--- src/rtl/seg_pkg.sv ---
// seg_pkg: shared definitions for the scanned 7-segment display path.
//   - Active-low glyph constants (bit 0 = segment a ... bit 6 = segment g)
//   - DASH_CODE: the BCD nibble that renders as a single '-' (segment g)
//   - state_t: scanner FSM states
//   - Width helpers used to size ports and counters from parameters
package seg_pkg;

  // Active-low glyphs: a 0 lights the segment.
  localparam logic [6:0] GLYPH_0      = 7'h40;
  localparam logic [6:0] GLYPH_1      = 7'h79;
  localparam logic [6:0] GLYPH_2      = 7'h24;
  localparam logic [6:0] GLYPH_3      = 7'h30;
  localparam logic [6:0] GLYPH_4      = 7'h19;
  localparam logic [6:0] GLYPH_5      = 7'h12;
  localparam logic [6:0] GLYPH_6      = 7'h02;
  localparam logic [6:0] GLYPH_7      = 7'h78;
  localparam logic [6:0] GLYPH_8      = 7'h00;
  localparam logic [6:0] GLYPH_9      = 7'h10;
  localparam logic [6:0] GLYPH_DASH   = 7'h3F;
  localparam logic [6:0] GLYPH_BLANK  = 7'h7F;
  localparam logic [6:0] GLYPH_ALL_ON = 7'h00;

  localparam logic [3:0] DASH_CODE = 4'hE;

  typedef enum logic {
    SCAN,
    BLANK
  } state_t;

  // Width of a selector over n items; never below one bit.
  function automatic int sel_width(input int n);
    return (n > 1) ? $clog2(n) : 1;
  endfunction

  // Width of a counter that must hold 0..n; never below one bit.
  function automatic int cnt_width(input int n);
    return (n > 0) ? $clog2(n + 1) : 1;
  endfunction

endpackage

--- src/rtl/seg7_decode.sv ---
// seg7_decode: combinational BCD nibble to active-low 7-segment glyph.
//   bcd  in  4  nibble to render (0-9 digits, DASH_CODE = '-', others blank)
//   seg  out 7  active-low segments, seg[0]=a ... seg[6]=g
module seg7_decode
  import seg_pkg::*;
(
  input  logic [3:0] bcd,
  output logic [6:0] seg
);

  always_comb begin
    // NOTE: assigning a default before the case keeps every path driven, so no latch is inferred.
    seg = GLYPH_BLANK;
    case (bcd)
      4'd0:      seg = GLYPH_0;
      4'd1:      seg = GLYPH_1;
      4'd2:      seg = GLYPH_2;
      4'd3:      seg = GLYPH_3;
      4'd4:      seg = GLYPH_4;
      4'd5:      seg = GLYPH_5;
      4'd6:      seg = GLYPH_6;
      4'd7:      seg = GLYPH_7;
      4'd8:      seg = GLYPH_8;
      4'd9:      seg = GLYPH_9;
      DASH_CODE: seg = GLYPH_DASH;
      default:   seg = GLYPH_BLANK;
    endcase
  end

endmodule

--- src/rtl/seg_scan_mux.sv ---
// seg_scan_mux: time-multiplexed N-digit 7-segment scanner with paged content,
// per-digit blink and dead-time blanking between digits.
//   clk          in   system clock
//   rst_n        in   asynchronous active-low reset
//   page_bcd     in   PAGES*DIGITS BCD nibbles, page p digit i at [(p*DIGITS+i)*4 +: 4]
//   page_sel     in   requested page, adopted only at frame end
//   blink_mask   in   digits blanked during the blink-off half-period
//   dp_mask      in   decimal point lit per digit
//   lamp_test    in   all segments and dp on for every scanned digit
//   seg          out  active-low segments a..g
//   dp           out  active-low decimal point
//   an           out  active-low anode strobes, at most one low
//   digit_idx    out  digit owning the current slot
//   page_act     out  page currently displayed
//   blink_phase  out  1 = blink-off half-period
//   frame_done   out  one-cycle pulse on the last clock of each frame
// Every output is a flop; slot content is captured on the SCAN entry edge
// and held for the whole slot.
module seg_scan_mux
  import seg_pkg::*;
#(
  parameter int DIGITS       = 8,
  parameter int PAGES        = 2,
  parameter int SCAN_CYCLES  = 50000,
  parameter int BLANK_CYCLES = 500,
  parameter int BLINK_FRAMES = 64
) (
  input  logic                           clk,
  input  logic                           rst_n,
  input  logic [PAGES*DIGITS*4-1:0]      page_bcd,
  input  logic [sel_width(PAGES)-1:0]    page_sel,
  input  logic [DIGITS-1:0]              blink_mask,
  input  logic [DIGITS-1:0]              dp_mask,
  input  logic                           lamp_test,
  output logic [6:0]                     seg,
  output logic                           dp,
  output logic [DIGITS-1:0]              an,
  output logic [$clog2(DIGITS)-1:0]      digit_idx,
  output logic [sel_width(PAGES)-1:0]    page_act,
  output logic                           blink_phase,
  output logic                           frame_done
);

  localparam int IW = $clog2(DIGITS);
  localparam int SW = cnt_width(SCAN_CYCLES);
  localparam int BW = cnt_width(BLANK_CYCLES);
  localparam int FW = cnt_width(BLINK_FRAMES);

  localparam logic [IW-1:0] LAST_DIGIT = IW'(DIGITS - 1);
  localparam logic          HAS_BLANK  = (BLANK_CYCLES > 0);

  // ---------------------------------------------------------------------------
  // Scanner state
  // ---------------------------------------------------------------------------
  state_t          state, state_nxt;
  logic [SW-1:0]   scan_cnt, scan_cnt_nxt;
  logic [BW-1:0]   blank_cnt, blank_cnt_nxt;
  logic [IW-1:0]   idx_nxt;
  logic [FW-1:0]   frame_cnt;
  logic            enter_scan;
  logic            enter_blank;
  logic            frame_end;

  // Counters load N-1 on state entry and count down; the state ends on the
  // clock where its counter reads zero.
  always_comb begin
    state_nxt     = state;
    scan_cnt_nxt  = scan_cnt;
    blank_cnt_nxt = blank_cnt;
    idx_nxt       = digit_idx;
    enter_scan    = 1'b0;
    enter_blank   = 1'b0;

    case (state)
      SCAN: begin
        if (scan_cnt == '0) begin
          if (HAS_BLANK) begin
            state_nxt     = BLANK;
            blank_cnt_nxt = BW'(BLANK_CYCLES - 1);
            enter_blank   = 1'b1;
          end else begin
            enter_scan = 1'b1;
          end
        end else begin
          scan_cnt_nxt = scan_cnt - 1'b1;
        end
      end
      BLANK: begin
        if (blank_cnt == '0) begin
          enter_scan = 1'b1;
        end else begin
          blank_cnt_nxt = blank_cnt - 1'b1;
        end
      end
      default: state_nxt = BLANK;
    endcase

    if (enter_scan) begin
      state_nxt    = SCAN;
      scan_cnt_nxt = SW'(SCAN_CYCLES - 1);
      idx_nxt      = (digit_idx == LAST_DIGIT) ? '0 : digit_idx + 1'b1;
    end
  end

  // frame_end is true on the edge that enters the final clock of the last
  // digit's slot, so the registered frame_done is high during that clock.
  // The final clock is the last BLANK clock, or the last SCAN clock when
  // there is no dead time.
  always_comb begin
    if (HAS_BLANK) begin
      frame_end = (state_nxt == BLANK) && (blank_cnt_nxt == '0) &&
                  (idx_nxt == LAST_DIGIT);
    end else begin
      frame_end = (state_nxt == SCAN) && (scan_cnt_nxt == '0) &&
                  (idx_nxt == LAST_DIGIT);
    end
  end

  // Reset parks the scanner in an expired BLANK of the last digit, so the
  // first clock after release enters SCAN of digit 0.
  // NOTE: sequential state uses non-blocking assignments so every flop samples pre-edge values.
  always_ff @(posedge clk or negedge rst_n) begin
    if (!rst_n) begin
      state     <= BLANK;
      scan_cnt  <= '0;
      blank_cnt <= '0;
      digit_idx <= LAST_DIGIT;
    end else begin
      state     <= state_nxt;
      scan_cnt  <= scan_cnt_nxt;
      blank_cnt <= blank_cnt_nxt;
      digit_idx <= idx_nxt;
    end
  end

  // ---------------------------------------------------------------------------
  // Frame bookkeeping: page adoption and blink phase
  // ---------------------------------------------------------------------------
  // page_act and blink_phase change at least one clock before digit 0's
  // SCAN entry, so the whole next frame sees a consistent page and phase.
  always_ff @(posedge clk or negedge rst_n) begin
    if (!rst_n) begin
      frame_done  <= 1'b0;
      page_act    <= '0;
      frame_cnt   <= '0;
      blink_phase <= 1'b0;
    end else begin
      frame_done <= frame_end;
      if (frame_end) begin
        // An out-of-range request is ignored and the current page kept.
        if (int'(page_sel) < PAGES) begin
          page_act <= page_sel;
        end
        if (frame_cnt == FW'(BLINK_FRAMES - 1)) begin
          frame_cnt   <= '0;
          blink_phase <= ~blink_phase;
        end else begin
          frame_cnt <= frame_cnt + 1'b1;
        end
      end
    end
  end

  // ---------------------------------------------------------------------------
  // Slot content, evaluated for the digit about to be entered
  // ---------------------------------------------------------------------------
  logic [3:0] slot_nibble;
  logic [6:0] slot_glyph;
  logic [6:0] slot_seg;
  logic       slot_dp;
  logic       slot_blink_off;

  assign slot_nibble    = page_bcd[(int'(page_act) * DIGITS + int'(idx_nxt)) * 4 +: 4];
  assign slot_blink_off = blink_phase & blink_mask[idx_nxt];

  seg7_decode u_decode (
    .bcd (slot_nibble),
    .seg (slot_glyph)
  );

  // Lamp test overrides blink, blink overrides normal content. A blinked
  // digit keeps its anode strobed so scan timing and brightness are unchanged.
  always_comb begin
    slot_seg = slot_glyph;
    slot_dp  = ~dp_mask[idx_nxt];
    if (lamp_test) begin
      slot_seg = GLYPH_ALL_ON;
      slot_dp  = 1'b0;
    end else if (slot_blink_off) begin
      slot_seg = GLYPH_BLANK;
      slot_dp  = 1'b1;
    end
  end

  // ---------------------------------------------------------------------------
  // Output registers: an, seg and dp always change on the same edge.
  // ---------------------------------------------------------------------------
  always_ff @(posedge clk or negedge rst_n) begin
    if (!rst_n) begin
      an  <= '1;
      seg <= GLYPH_BLANK;
      dp  <= 1'b1;
    end else if (enter_scan) begin
      an  <= ~(DIGITS'(1) << idx_nxt);
      seg <= slot_seg;
      dp  <= slot_dp;
    end else if (enter_blank) begin
      an  <= '1;
      seg <= GLYPH_BLANK;
      dp  <= 1'b1;
    end
  end

endmodule

--- config.mk ---
export PLATFORM = ihp-sg13g2
export DESIGN_NAME = seg_scan_mux
export DESIGN_NICKNAME = d
export VERILOG_FILES = /design/src/rtl/seg_pkg.sv /design/src/rtl/seg7_decode.sv /design/src/rtl/seg_scan_mux.sv
export SDC_FILE = /design/constraint.sdc
export NUM_CORES = 1
export LEC_CHECK = 0
export ABC_AREA = 0
export BUFFER_PORTS_ARGS = -buffer_cell sg13g2_buf_2
export CAP_MARGIN = 20
export CELL_PAD_IN_SITES_DETAIL_PLACEMENT = 1
export CELL_PAD_IN_SITES_GLOBAL_PLACEMENT = 2
export CORE_MARGIN = 18
export CORE_UTILIZATION = 31
export DETAILED_ROUTE_END_ITERATION = 10
export PLACE_DENSITY = 0.79
export SETUP_SLACK_MARGIN = 0.2
export SYNTH_ARGS = -nofsm -noshare
export SYNTH_HDL_FRONTEND = slang
export SYNTH_SLANG_ARGS = --single-unit
--- constraint.sdc ---
create_clock -name clk -period 2 [get_ports clk]
set_input_delay 0.4 -clock clk [delete_from_list [all_inputs] [get_ports clk]]
set_output_delay 0.4 -clock clk [all_outputs]
set_load 0.02 [all_outputs]
**After elaboration in Yosys (flattened, before gate mapping)**

Memories as Yosys holds them, arrays and structs flattened.
Index checks and enable logic that the tools add are counted.
W data, S select, Z words.

- RAM bits: 0
- Memory bits (read-only): 112
- Input bits: 84
- Latch bits: 0
- Register bits after elaboration: 55
- Logic and storage cells: 67
- Memories: 1
- Output and inout bits: 22

Memories:

| name | words | bits a word | rd ports | clocked after memory_dff | write ports | RTL line | RTL |
|---|---|---|---|---|---|---|---|
| (no name shown) | 16 | 7 | 1 | 0 | 0 | seg7_decode.sv:14 | `case (bcd)` |

- Divide/modulo/power cells: 0
- $mul: 0
- Muxes and demuxes: 29
- Shift operators: 2
- Add/subtract/negate cells: 5
- $lt $le $gt $ge: 1
- Bitwise operators: 5
- Reductions and logical operators: 8
- Equal/unequal tests: 5

Operators with widths:

| kind | number |
|---|---|
| $shiftx A64 B8 Y4 | 1 |
| $mux W16 | 3 |
| $mux W7 | 5 |
| $logic_not A9 Y1 | 2 |
| $mux W9 | 2 |
| $pmux W9 S2 | 1 |
| $logic_not A16 Y1 | 1 |
| $mux W8 | 2 |
| $sub A16 B1 Y16 const B | 1 |
| $mux W1 | 12 |
| $sub A9 B1 Y9 const B | 1 |
| $not A8 Y8 | 1 |
| $shl A1 B3 Y8 const A | 1 |
| $add A7 B1 Y7 const B | 1 |
| $eq A7 B6 Y1 const B | 1 |
| $bmux W1 S3 | 2 |
| $eq A3 B3 Y1 const B | 2 |
| $mux W3 | 2 |
| $add A4 B3 Y5 | 1 |
| $lt A3 B4 Y1 const B | 1 |
| $reduce_and A2 Y1 | 2 |
| $add A3 B1 Y3 const B | 1 |
| $not A1 Y1 | 3 |
| $logic_and A1 B1 Y1 | 2 |
| 4 further kinds | 4 |

**Depth between registers and ports, before layout**

Gate-level depths: netlist of run 1.

- Depth in word-level cells: 10
- Depth in mapped cells: 15
- Gate-level depth less buffers: 11

**Cells and area by module**

From an unflattened synthesis of run 1, not the netlist that was laid out.

- Cell total of the unflattened synthesis: 478
- Area total of the unflattened synthesis: 6785.6 um^2

Modules (own cells, without submodules):

| module | sequential area each (um^2) | times used | cells an instance | area each (um^2) |
|---|---|---|---|---|
| seg_scan_mux | 2694.4 | 1 | 451 | 6479.0 |
| seg7_decode | 0.0 | 1 | 27 | 306.6 |

**Worst setup path after synthesis of run 1**

Ideal clock, no wire load.

- Kind: register to register
- Start: reg blank_cnt[0]
- End: reg seg[6]
- Slack: 0.113 ns
- Path buffers: 4
- Cell stages (with the launch flop): 15
- Period minus slack after synthesis: 1.887 ns
- Data required time: 1.872 ns
- Library setup time: 0.128 ns
- Arrival time: 1.759 ns
- Cell sequence: dfrbpq_1 > or4_1 > buf_4 > nor3_1 > buf_2 > nor2_1 > or2_1 > buf_2 > a221oi_1 > or3_1 > and2_1 > buf_2 > mux2_1 > mux2_1 > o21ai_1

- Longest elaborated chain between the ends: 10
- Elaborated cells between the ends (all ways): 14
- Classes of those cells: add/sub: 1; shift: 1; mux: 8; bitwise: 1; reduce/logical: 2; memory: 1

Ends and longest elaborated chain:

| what | RTL line | RTL |
|---|---|---|
| start: declaration | seg_scan_mux.sv:57 | `logic [BW-1:0] blank_cnt, blank_cnt_nxt;` |
| start signal: assignment | seg_scan_mux.sv:131 | `blank_cnt <= blank_cnt_nxt;` |
| $logic_not A9 Y1 * | seg_scan_mux.sv:89 | `if (blank_cnt == '0) begin` |
| $mux W1 * | seg_scan_mux.sv:89 |  |
| $mux W1 * | seg_scan_mux.sv:74 | `case (state)` |
| $mux W3 | seg_scan_mux.sv:98 | `if (enter_scan) begin` |
| $add A4 B3 Y5 or $bmux W1 S3 (tied branches) | seg_scan_mux.sv:173, seg_scan_mux.sv:174 |  |
| $shiftx A64 B8 Y4 or $mux W1 (tied branches) | seg_scan_mux.sv:173, seg_scan_mux.sv:174 |  |
| $mem_v2 Z16 W7 or $and A1 B1 Y1 (tied branches) | - |  |
| $mux W7 | seg_scan_mux.sv:189 | `end else if (slot_blink_off) begin` |
| $mux W7 | seg_scan_mux.sv:186 | `if (lamp_test) begin` |
| $mux W7 | seg_scan_mux.sv:203 | `end else if (enter_scan) begin` |
| end signal: assignment | seg_scan_mux.sv:205 | `seg <= slot_seg;` |
| end: declaration | seg_scan_mux.sv:35 | `output logic [6:0] seg,` |

Every way passes the cells marked *; elsewhere a longest branch is shown, timed or not. The select of a mux whose other input is x is not followed.
A chain may end at the register's enable or synchronous reset.

**Worst setup path in the final report of run 1**

- Start: reg blank_cnt[1]
- End: reg seg[6]

The elaborated chain is that of the path after synthesis.

==> flow_summary.yaml, run 1 <==
cts:
  cts.root.buffer_cell: "sg13g2_buf_8"
  cts_tree: "done"
  cts_buffer_depth: 2
  cts-htree-levels: 3
  worst_skew_pair.late_latency_ns: 0.18
  clkSinkCount: 55
  cts_made_buffers: 9
  cts.hold.buffers_added: 0
  clkSlewWorstSetupHoldPaths_ns: 0.03
global_route:
  wire_length_of_the_first_global_routing_pass_um: 31300
  all_layer_global_routing_usage_pct: 8.14
  grt_antenna_before_repair: 0
  globalRoute.totalOverflow: 0
  grt_max_degree: 9
  grt_pass1_vias: 4430
timing:
  timing.final.setup_violations: 6
  finalHoldViolations: 0
  setup_ws_ns: -0.0604
  worst_slew_pin_slew_ns: 0.309
  timing.slew.headroom_pct: 87.7
  maxClockFrequency_ghz: 0.485
  fin_setup_tns_ns: -0.249
  slew_viol_final: 0
  setup_clock_skew_after_layout_ns: 0.00384
  pins_over_their_fanout_limit: 0
  layout_min_cycle_time_ns: 2.06
  rsz_0062_raised_after_global_routing: "true"
  layout_worst_path_cycle_share_pct: 103
finish:
  layout-drive-gt1-share_pct: 28.8
  n_antenna_cell: 0
  num-nets-final: 748
  layout.cells.non_filler: 669
  areaGrowthSynthToFinish_pct: 28.5
  seq_area_um2: 2700
  filler_cell_count: 1637
  final_cell_area_um2: 8880
  multi_input_comb_area_um2: 3770
floorplan:
  die-height_um: 185
  design.core.area_um2: 21900
  ioPinCount: 106
  die_area_um2: 34300
  die_w_um: 185
  starting_density_of_the_core_pct: 31.5
  nWellTaps: 0
  num_rows: 39
critical_path:
  timing.critical_path.to_type: "register"
  crit_path_cell_trace: "or4_1 -> or4_1 -> buf_8 -> nor3_1 -> a21oi_1 -> a221oi_1 -> nand2b_2 -> and2_2 -> mux2_1 -> mux2_1 -> o21ai_1"
  r2r_cells: 11
  cp_max_fo: 5
  worst-r2r-setup-slack_ns: -0.06
  max_stage_delay_ns: 0.28
  rr_endpoint: "seg[6]"
  crit_path_top_delay_cell: "sg13g2_or4_1"
  crit_required_ns: 2.05
  critical_path.reg2reg.startpoint: "blank_cnt[1]"
  setup.worst_path.start_class: "register"
  critical_path_arrival_ns: 2.11
  critical_path_start_end_classification: "reg2reg"
placement:
  place_hpwl_um: 17200
  routabilityCongestion: 0.604
  io_buffers: 105
  dpl.cell_count: 622
  placement.setup.worst_slack_ns: -0.0916
  detailed_place.area_um2: 8060
synth:
  synth-seq-area-share_pct: 39.0
  synth_mux_area_share_pct: 3.94
  largest_family_of_logic_cells_by_synthesized_area: "simple AND/OR/NAND/NOR gates"
  synth_top_area_cell: "sg13g2_dfrbpq_1"
  synth_top_area_share_pct: 39.0
  synthesized_area_per_cell_um2: 14.3
  yosysWarnings: 1
  post_synthesis_net_count: 568
  post_synth_instance_area_um2: 6910
  synth.lib_cells_used.distinct: 34
  post_synth_main_area_contributors: "sg13g2_dfrbpq_1 39%, sg13g2_o21ai_1 7.6%, sg13g2_a21oi_1 4.3%"
  most_frequently_used_cell_type_in_the_post_synthesis_netlist: "sg13g2_o21ai_1"
  synth_simple_gate_area_share_pct: 25.7
  ys.flop_type: "sg13g2_dfrbpq_1"
  yosys_register_bits: 55
  netlist_instances: 484
  synth.top_cells.by_count: "58 x sg13g2_o21ai_1, 55 x sg13g2_dfrbpq_1, 35 x sg13g2_nand2_1"
  compound_cell_area_share_of_the_yosys_netlist_pct: 19.2
  xor_xnor_fraction_of_synth_area_pct: 3.99
drt:
  antenna_left: 0
  finalWirelength_um: 21000
  dr_wl_metal4_um: 641
  dr_wl_metal3_um: 9700
  post_detailed_route_wirelength_per_cell_um: 31.4
  wl_metal2_um: 10700
  post_drt_via_cell_ratio: 6.19
  drt_first_iter_violations: 223
  remaining_drc_errors: 0
  drt_pass_1_iters: 4
  vias: 4141
worst_hold_path:
  whs_path_depth: 1
  worst_hold_startpoint: "frame_cnt[5]"
  holdPathEnd: "frame_cnt[6]"
  hold_class: "reg2reg"
power:
  power_density_nw_per_um2: 256
  power.total_uw: 2280
  leak_uw: 0.796
  peakVddDrop_mv: 4.25
run_status:
  failed_checks: "setup timing"
  run_status: "finished, violations left"
flow_run:
  maxCapViolCount: 0
report_power, final:
part / internal (uW) / switching (uW)
combinational: 91.3 / 81.7
sequential: 1440 / 3.98
clock: 367 / 286
logic make-up after synthesis:
kind of cell,count (synthesis)
compound gates,129
mux,15
flops,55
buf+inv,73
simple gates,193
xor+xnor,19
worst max-delay path: cells and delay by family (launching register included):
family                 cells  cell delay, ns
buffers and inverters      1            0.10
multiplexers               2            0.30
flip-flops                 1            0.18
AND/OR/NAND/NOR            5            0.98
AO/OA/AOI/OAI              3            0.37
layout make-up:
type                    instances  area share [%]
multi-input cells             356            42.5
flip-flops and latches         55            30.4
repair buffers                207            22.0
clock buffers                  15            2.88
inverters                      35            2.21
clock inverters                 1          0.0613
cells in the final DEF (no fill, tap or decap), types with 12 or more instances in the layout:
master,n
sg13g2_a21oi_1,31
sg13g2_a221oi_1,18
sg13g2_buf_1,69
sg13g2_buf_2,135
sg13g2_buf_8,14
sg13g2_dfrbpq_1,52
sg13g2_inv_1,35
sg13g2_mux2_1,15
sg13g2_nand2_1,33
sg13g2_nand2b_1,13
sg13g2_nand3_1,21
sg13g2_nor2_1,28
sg13g2_nor2b_1,12
sg13g2_nor3_1,18
sg13g2_o21ai_1,58
repair_timing:
action	in CTS	in global routing
resized for setup	28	28
gates cloned	0	0
setup endpoints to repair	18	20
pin swaps	18	16
setup buffers	23	8
metrics by stage:
stage | hold slack (ns) | util [%]
3_5_place_dp | 0.277 | 36.7
6_report | 0.288 | 40.5
4_1_cts | 0.288 | 39.4
2_1_floorplan | 0.246 | -
5_1_grt | 0.303 | 40.5
3_3_place_gp | 0.256 | 36.7
routing by layer:
metal | GRT usage [%] | up-vias | share of wire (%)
Metal1 | - | 2095 | -
Metal2 | 19.3 | 1947 | 51
Metal3 | 13.7 | 99 | 46
Metal4 | 0.171 | 0 | 3.0
Metal5 | 0 | - | 0
flip-flops by register name (all words and copies together), names as in the netlist:
register / flops
blink_phase: 1
frame_done: 1
page_act: 1
digit_idx: 3
dp: 1
an: 8
scan_cnt: 16
blank_cnt: 9
frame_cnt: 7
seg: 7
state: 1
worst max path at each step:
stage,from,to,slack (ns),cells past startpoint
after CTS,blank_cnt[0],seg[0],-0.03,14
after global placement,blank_cnt[0],seg[0],-0.05,14
after global routing,blank_cnt[0],seg[0],-0.15,13
final,blank_cnt[1],seg[6],-0.06,11
after detailed placement,blank_cnt[0],seg[0],-0.09,14
after floorplan,blank_cnt[0],seg[0],0.15,14
(Power assumes the default switching activity.)
==> inputs of run 2 (changes only) <==
--- a/config.mk
+++ b/config.mk
@@ -11,7 +11,9 @@
 export CELL_PAD_IN_SITES_DETAIL_PLACEMENT = 1
 export CELL_PAD_IN_SITES_GLOBAL_PLACEMENT = 2
+export CORE_ASPECT_RATIO = 0.75
 export CORE_MARGIN = 18
 export CORE_UTILIZATION = 31
 export DETAILED_ROUTE_END_ITERATION = 10
+export HOLD_SLACK_MARGIN = 0.02
 export PLACE_DENSITY = 0.79
 export SETUP_SLACK_MARGIN = 0.2
==> constraint.sdc (replaced) <==
create_clock -name clk -period 2 [get_ports clk]
set_input_delay 0.4 -clock clk [delete_from_list [all_inputs] [get_ports clk]]
set_output_delay 0.4 -clock clk [all_outputs]
set_load 0.1 [all_outputs]
==> run 2 against run 1 <==
Effect of this change: the run still ends with setup timing unresolved; core utilization grew 2.3 points; register-to-register slack barely moved; sequential share of layout area down 1.0 points; non-clock buffer count increased by 38; first-iteration DRC count down 13%; sequential power about the same; final cell count up 5.5%; fmax increased by 0.72%; highest routed layer unchanged; clock power rose by 2%.
==> flow_summary.yaml, run 2 (synthesis results as in run 1) <==
run_status:
  failed_checks: "setup timing"
  run_status: "finished, violations left"
finish:
  final_cell_area_um2: 9170
  layout.cells.most_common: "sg13g2_buf_2"
  areaGrowthSynthToFinish_pct: 32.7
  n_antenna_cell: 0
  largest_register_ff_count: 16
  postLayoutCoreUtil_pct: 42.8
  reg_top3: "scan_cnt: 16 flops, blank_cnt: 9 flops, an: 8 flops"
  num-nets-final: 786
  regMostFlops: "scan_cnt"
  layout-drive-gt1-share_pct: 28.2
  leading_cell_types_in_the_layout_fill_and_taps_excluded: "128 x sg13g2_buf_2, 106 x sg13g2_buf_1, 58 x sg13g2_o21ai_1"
global_route:
  all_layer_global_routing_usage_pct: 8.48
  grt_pass1_vias: 4624
  wire_length_of_the_first_global_routing_pass_um: 32700
  grt_max_degree: 9
  grt_antenna_before_repair: 0
  globalRoute.totalOverflow: 0
drt:
  finalWirelength_um: 22000
  post_drt_via_cell_ratio: 6.02
  post_detailed_route_wirelength_per_cell_um: 31.2
  antenna_left: 0
  drt_pass_1_iters: 4
  remaining_drc_errors: 0
  drt_first_iter_violations: 194
  vias: 4247
cts:
  clkSlewWorstSetupHoldPaths_ns: 0.03
  cts-htree-levels: 3
  cts_tree: "done"
  clkSinkCount: 55
  cts.root.buffer_cell: "sg13g2_buf_8"
  cts_made_buffers: 9
  cts_buffer_depth: 2
  worst_skew_pair.late_latency_ns: 0.18
power:
  leak_uw: 0.746
  power_density_nw_per_um2: 253
  peakVddDrop_mv: 3.05
placement:
  detailed_place.area_um2: 8220
  routabilityCongestion: 0.606
  place_hpwl_um: 17700
  io_buffers: 105
critical_path:
  critical_path_arrival_ns: 2.10
  timing.critical_path.to_type: "register"
  crit_required_ns: 2.05
  critical_path_start_end_classification: "reg2reg"
  setup.worst_path.start_class: "register"
  cp_max_fo: 3
timing:
  setup_clock_skew_after_layout_ns: 0.00575
  layout_worst_path_cycle_share_pct: 102
  pins_over_their_fanout_limit: 0
  slew_viol_final: 0
  timing.final.setup_violations: 7
  worst_slew_pin_slew_ns: 0.258
  maxClockFrequency_ghz: 0.489
  setup_ws_ns: -0.0458
  rsz_0062_raised_after_global_routing: "true"
  timing.slew.headroom_pct: 89.7
  layout_min_cycle_time_ns: 2.05
  finalHoldViolations: 0
floorplan:
  design.core.area_um2: 21400
  ioPinCount: 106
  nWellTaps: 0
  starting_density_of_the_core_pct: 32.2
  die-height_um: 165
  num_rows: 33
  die_w_um: 208
  die_area_um2: 34400
flow_run:
  maxCapViolCount: 0
worst_hold_path:
  hold_class: "reg2reg"
-- run 2: cell count changes in the layout (fill, tap and decap cells not counted), moves of 2 or more --
| cell | change |
|---|---|
| sg13g2_buf_8 | +7 |
| sg13g2_buf_2 | -7 |
| sg13g2_buf_16 | -3 |
| sg13g2_buf_1 | +37 |
| sg13g2_inv_2 | +2 |
| sg13g2_inv_1 | -2 |
| sg13g2_buf_4 | +3 |
-- run 2: area by class of cell --
class / instances / area, um2
clock buffer: 14 / 249
clock inverter: 1 / 5.44
fill: 1604 / 12300
inverter: 35 / 200
multi-input combinational: 356 / 3780
sequential: 55 / 2700
timing repair buffer: 245 / 2240
-- run 2: routing by layer --
metal | track usage [%] | routed length [um] | part of all wire (%)
Metal2 | 19.1 | 10900 | 49
Metal4 | 0 | 472 | 2.1
Metal5 | 0 | 0 | 0
Metal3 | 15.2 | 10700 | 48
-- run 2: final timing paths --
kind / cells after the start / to / slack, ns / from
max: 14 / frame_cnt[5] / -0.05 / blank_cnt[1]
min: 1 / frame_cnt[4] / 0.28 / frame_cnt[4]
max reg2reg: 14 / frame_cnt[5] / -0.05 / blank_cnt[1]
min reg2reg: 1 / frame_cnt[4] / 0.28 / frame_cnt[4]
max in group asynchronous: 3 / seg[4] / 0.93 / rst_n
min in group asynchronous: 1 / scan_cnt[12] / 0.45 / rst_n
-- run 2: repair_timing --
item / in CTS / in global routing
hold buffers: 0 / 0
setup buffers: 29 / 20
resized for setup: 31 / 33
setup endpoints to repair: 17 / 20
pin swaps: 40 / 34
-- run 2: worst max-delay path, cell delays in order (launching register included) --
cell             delay, ns
sg13g2_dfrbpq_2       0.18
sg13g2_or4_1          0.26
sg13g2_buf_2          0.11
sg13g2_buf_2          0.08
sg13g2_buf_8          0.07
sg13g2_nor3_2         0.11
sg13g2_buf_2          0.11
sg13g2_nand3b_1       0.09
sg13g2_o21ai_1        0.08
sg13g2_nand3_1        0.17
sg13g2_nor4_2         0.21
sg13g2_nand2_2        0.12
sg13g2_buf_8          0.10
sg13g2_nor2_2         0.09
sg13g2_xnor2_1        0.11
-- run 2: report_power, final --
part / total, uW / internal (uW) / switching (uW)
logic: 209 / 92.8 / 116
clock network: 664 / 362 / 301
registers: 1450 / 1440 / 4.08
total: 2320 / 1900 / 421
-- run 2: stage by stage --
stage	instances	setup WS [ns]	hold WS [ns]	setup TNS [ns]	power, uW
final	706	-0.0458	0.284	-0.146	2320
after global routing	706	-0.162	0.299	-1.94	2380
after CTS	686	0.0343	0.276	0	2320
after detailed placement	642	-0.0361	0.268	-0.154	1670
after global placement	642	0.0327	0.254	0	1660
after floorplan	484	0.147	0.246	0	1560
==> inputs of run 3 (changes only) <==
CORE_UTILIZATION = 37   (was 31)
PLACE_DENSITY = 0.88   (was 0.79)
clock period = 2.4 ns   (was 2 ns; I/O delays follow)
==> run 3 against run 2 <==
Effect of this change: the flow now finishes without violations; worst setup slack better by 0.33 ns; critical path depth shrank 3; global-route usage up 0.13 points; via count shrank 6.7%; clock-buffer cell count is 5 lower; clock skew up 0.00075 ns; sequential share of layout area is 3.4 points higher; fmax decreased by 3.5%; cell area fell by 10%; non-clock buffer count decreased by 84; sequential cell count did not move; total power decreased by 19%; largest cell class unchanged.
==> flow_summary.yaml, run 3 (synthesis results as in run 1) <==
finish:
  seq_area_um2: 2700
  reg_top3: "scan_cnt: 16 flops, blank_cnt: 9 flops, an: 8 flops"
  n_antenna_cell: 0
  layout.cells.most_common: "sg13g2_buf_2"
  areaGrowthSynthToFinish_pct: 18.9
  leading_cell_types_in_the_layout_fill_and_taps_excluded: "115 x sg13g2_buf_2, 58 x sg13g2_o21ai_1, 52 x sg13g2_dfrbpq_1"
  multi_input_comb_area_um2: 3700
  layout-drive-gt1-share_pct: 25.3
  regMostFlops: "scan_cnt"
  filler_cell_count: 1353
  largest_register_ff_count: 16
  num-nets-final: 702
placement:
  place_hpwl_um: 16100
  routabilityCongestion: 0.594
  io_buffers: 105
drt:
  drt_pass_1_iters: 4
  post_detailed_route_wirelength_per_cell_um: 31.5
  finalWirelength_um: 19500
  vias: 3963
  remaining_drc_errors: 0
  post_drt_via_cell_ratio: 6.42
  antenna_left: 0
  drt_first_iter_violations: 158
critical_path:
  setup.worst_path.start_class: "register"
  crit_required_ns: 2.45
  crit_path_cell_trace: "or4_1 -> or4_1 -> buf_1 -> o21ai_1 -> nand2_2 -> or3_1 -> nor4_2 -> buf_2 -> nand2_2 -> nor4_2 -> xor2_1"
  critical_path.reg2reg.startpoint: "blank_cnt[1]"
  startpoint: "blank_cnt[1]"
  timing.critical_path.to_type: "register"
  max_stage_delay_ns: 0.33
  critical_path_arrival_ns: 2.17
  critical_path_start_end_classification: "reg2reg"
  cp_max_fo: 6
  crit_path_top_delay_cell: "sg13g2_or4_1"
cts:
  cts-htree-levels: 3
  clkSlewWorstSetupHoldPaths_ns: 0.03
  cts_tree: "done"
  cts.root.buffer_cell: "sg13g2_buf_8"
  clkSinkCount: 55
  worst_skew_pair.late_latency_ns: 0.18
  cts.hold.buffers_added: 0
  cts_made_buffers: 9
  cts_buffer_depth: 2
global_route:
  grt_pass1_vias: 4310
  all_layer_global_routing_usage_pct: 8.62
  globalRoute.totalOverflow: 0
  grt_max_degree: 9
  grt_antenna_before_repair: 0
  wire_length_of_the_first_global_routing_pass_um: 29500
timing:
  worst_slew_pin_slew_ns: 0.436
  maxClockFrequency_ghz: 0.472
  rsz_0062_raised_after_global_routing: "false"
  fin_setup_tns_ns: 0
  setup_clock_skew_after_layout_ns: 0.00650
  timing.final.setup_violations: 0
  finalHoldViolations: 0
  layout_worst_path_cycle_share_pct: 88.4
  timing.slew.headroom_pct: 82.6
  pins_over_their_fanout_limit: 0
  slew_viol_final: 0
  layout_min_cycle_time_ns: 2.12
floorplan:
  starting_density_of_the_core_pct: 37.5
  nWellTaps: 0
  ioPinCount: 106
  design.core.area_um2: 18400
  num_rows: 31
  die-height_um: 154
  die_w_um: 194
  die_area_um2: 29900
worst_hold_path:
  hold_class: "reg2reg"
  worst_hold_startpoint: "frame_cnt[5]"
flow_run:
  maxCapViolCount: 0
power:
  power_density_nw_per_um2: 229
  leak_uw: 0.619
  peakVddDrop_mv: 2.35
  power.total_uw: 1880
run_status:
  run_status: "finished clean"
==> run 3: changes by cell type in the layout (fill, tap and decap cells not counted), moves of 4 or more <==
cell,previous run,this run
sg13g2_buf_1,106,42
sg13g2_nor3_1,18,22
sg13g2_nor2_1,27,31
sg13g2_nor2_2,7,3
sg13g2_buf_8,21,9
sg13g2_nor3_2,6,2
sg13g2_buf_2,128,115
==> run 3: cell type report <==
type | count | area share, %
Sequential cell | 55 | 32.9
Clock buffer | 9 | 2.58
Clock inverter | 1 | 0.0663
Timing Repair Buffer | 161 | 17.1
Multi-Input combinational cell | 356 | 45.0
Inverter | 35 | 2.39
==> run 3: repair_timing <==
item / CTS / global route
pin swaps: 3 / 11
setup buffers: 1 / 8
endpoints found under the setup margin: 9 / 15
resized for setup: 2 / 23
gates cloned: 0 / 0
endpoints found under the hold margin: 0 / 0
==> run 3: power breakdown <==
part | internal [uW] | switching [uW]
Clock | 278 | 229
Combinational | 71.9 | 91.0
Sequential | 1200 | 3.37
==> run 3: worst paths after layout <==
path	to	slack [ns]	cells past startpoint
max in group asynchronous	an[5]	1.22	4
worst max-delay path	blink_phase	0.28	11
worst max register to register	blink_phase	0.28	11
worst min-delay path	frame_cnt[6]	0.28	1
worst min register to register	frame_cnt[6]	0.28	1
min in group asynchronous	page_act	0.51	1
==> run 3: worst max-delay path: cells and delay by family, from the launching register on <==
family          cells  cell delay [ns]
compound gates      1             0.18
xor+xnor            1             0.13
buf+inv             2             0.24
simple gates        7             1.24
flops               1             0.20
==> run 3: per-layer routing <==
layer   up-vias  track usage (%)  wire length [um]
Metal3       76             15.3              9380
Metal4        0                0               370
Metal1     2004                -                 -
Metal5        -                0                 0
Metal2     1883             19.5              9700
==> run 3: through the flow <==
step | instance area [um2] | hold WS [ns] | util [%] | cells | setup WS (ns)
2_1_floorplan | 6910 | 0.246 | - | 484 | 0.475
3_3_place_gp | 7840 | 0.257 | 42.5 | 598 | 0.232
3_5_place_dp | 7840 | 0.272 | 42.5 | 598 | 0.0424
4_1_cts | 8080 | 0.283 | 43.8 | 609 | 0.203
5_1_grt | 8220 | 0.294 | 44.5 | 617 | 0.185
6_report | 8220 | 0.275 | 44.5 | 617 | 0.279
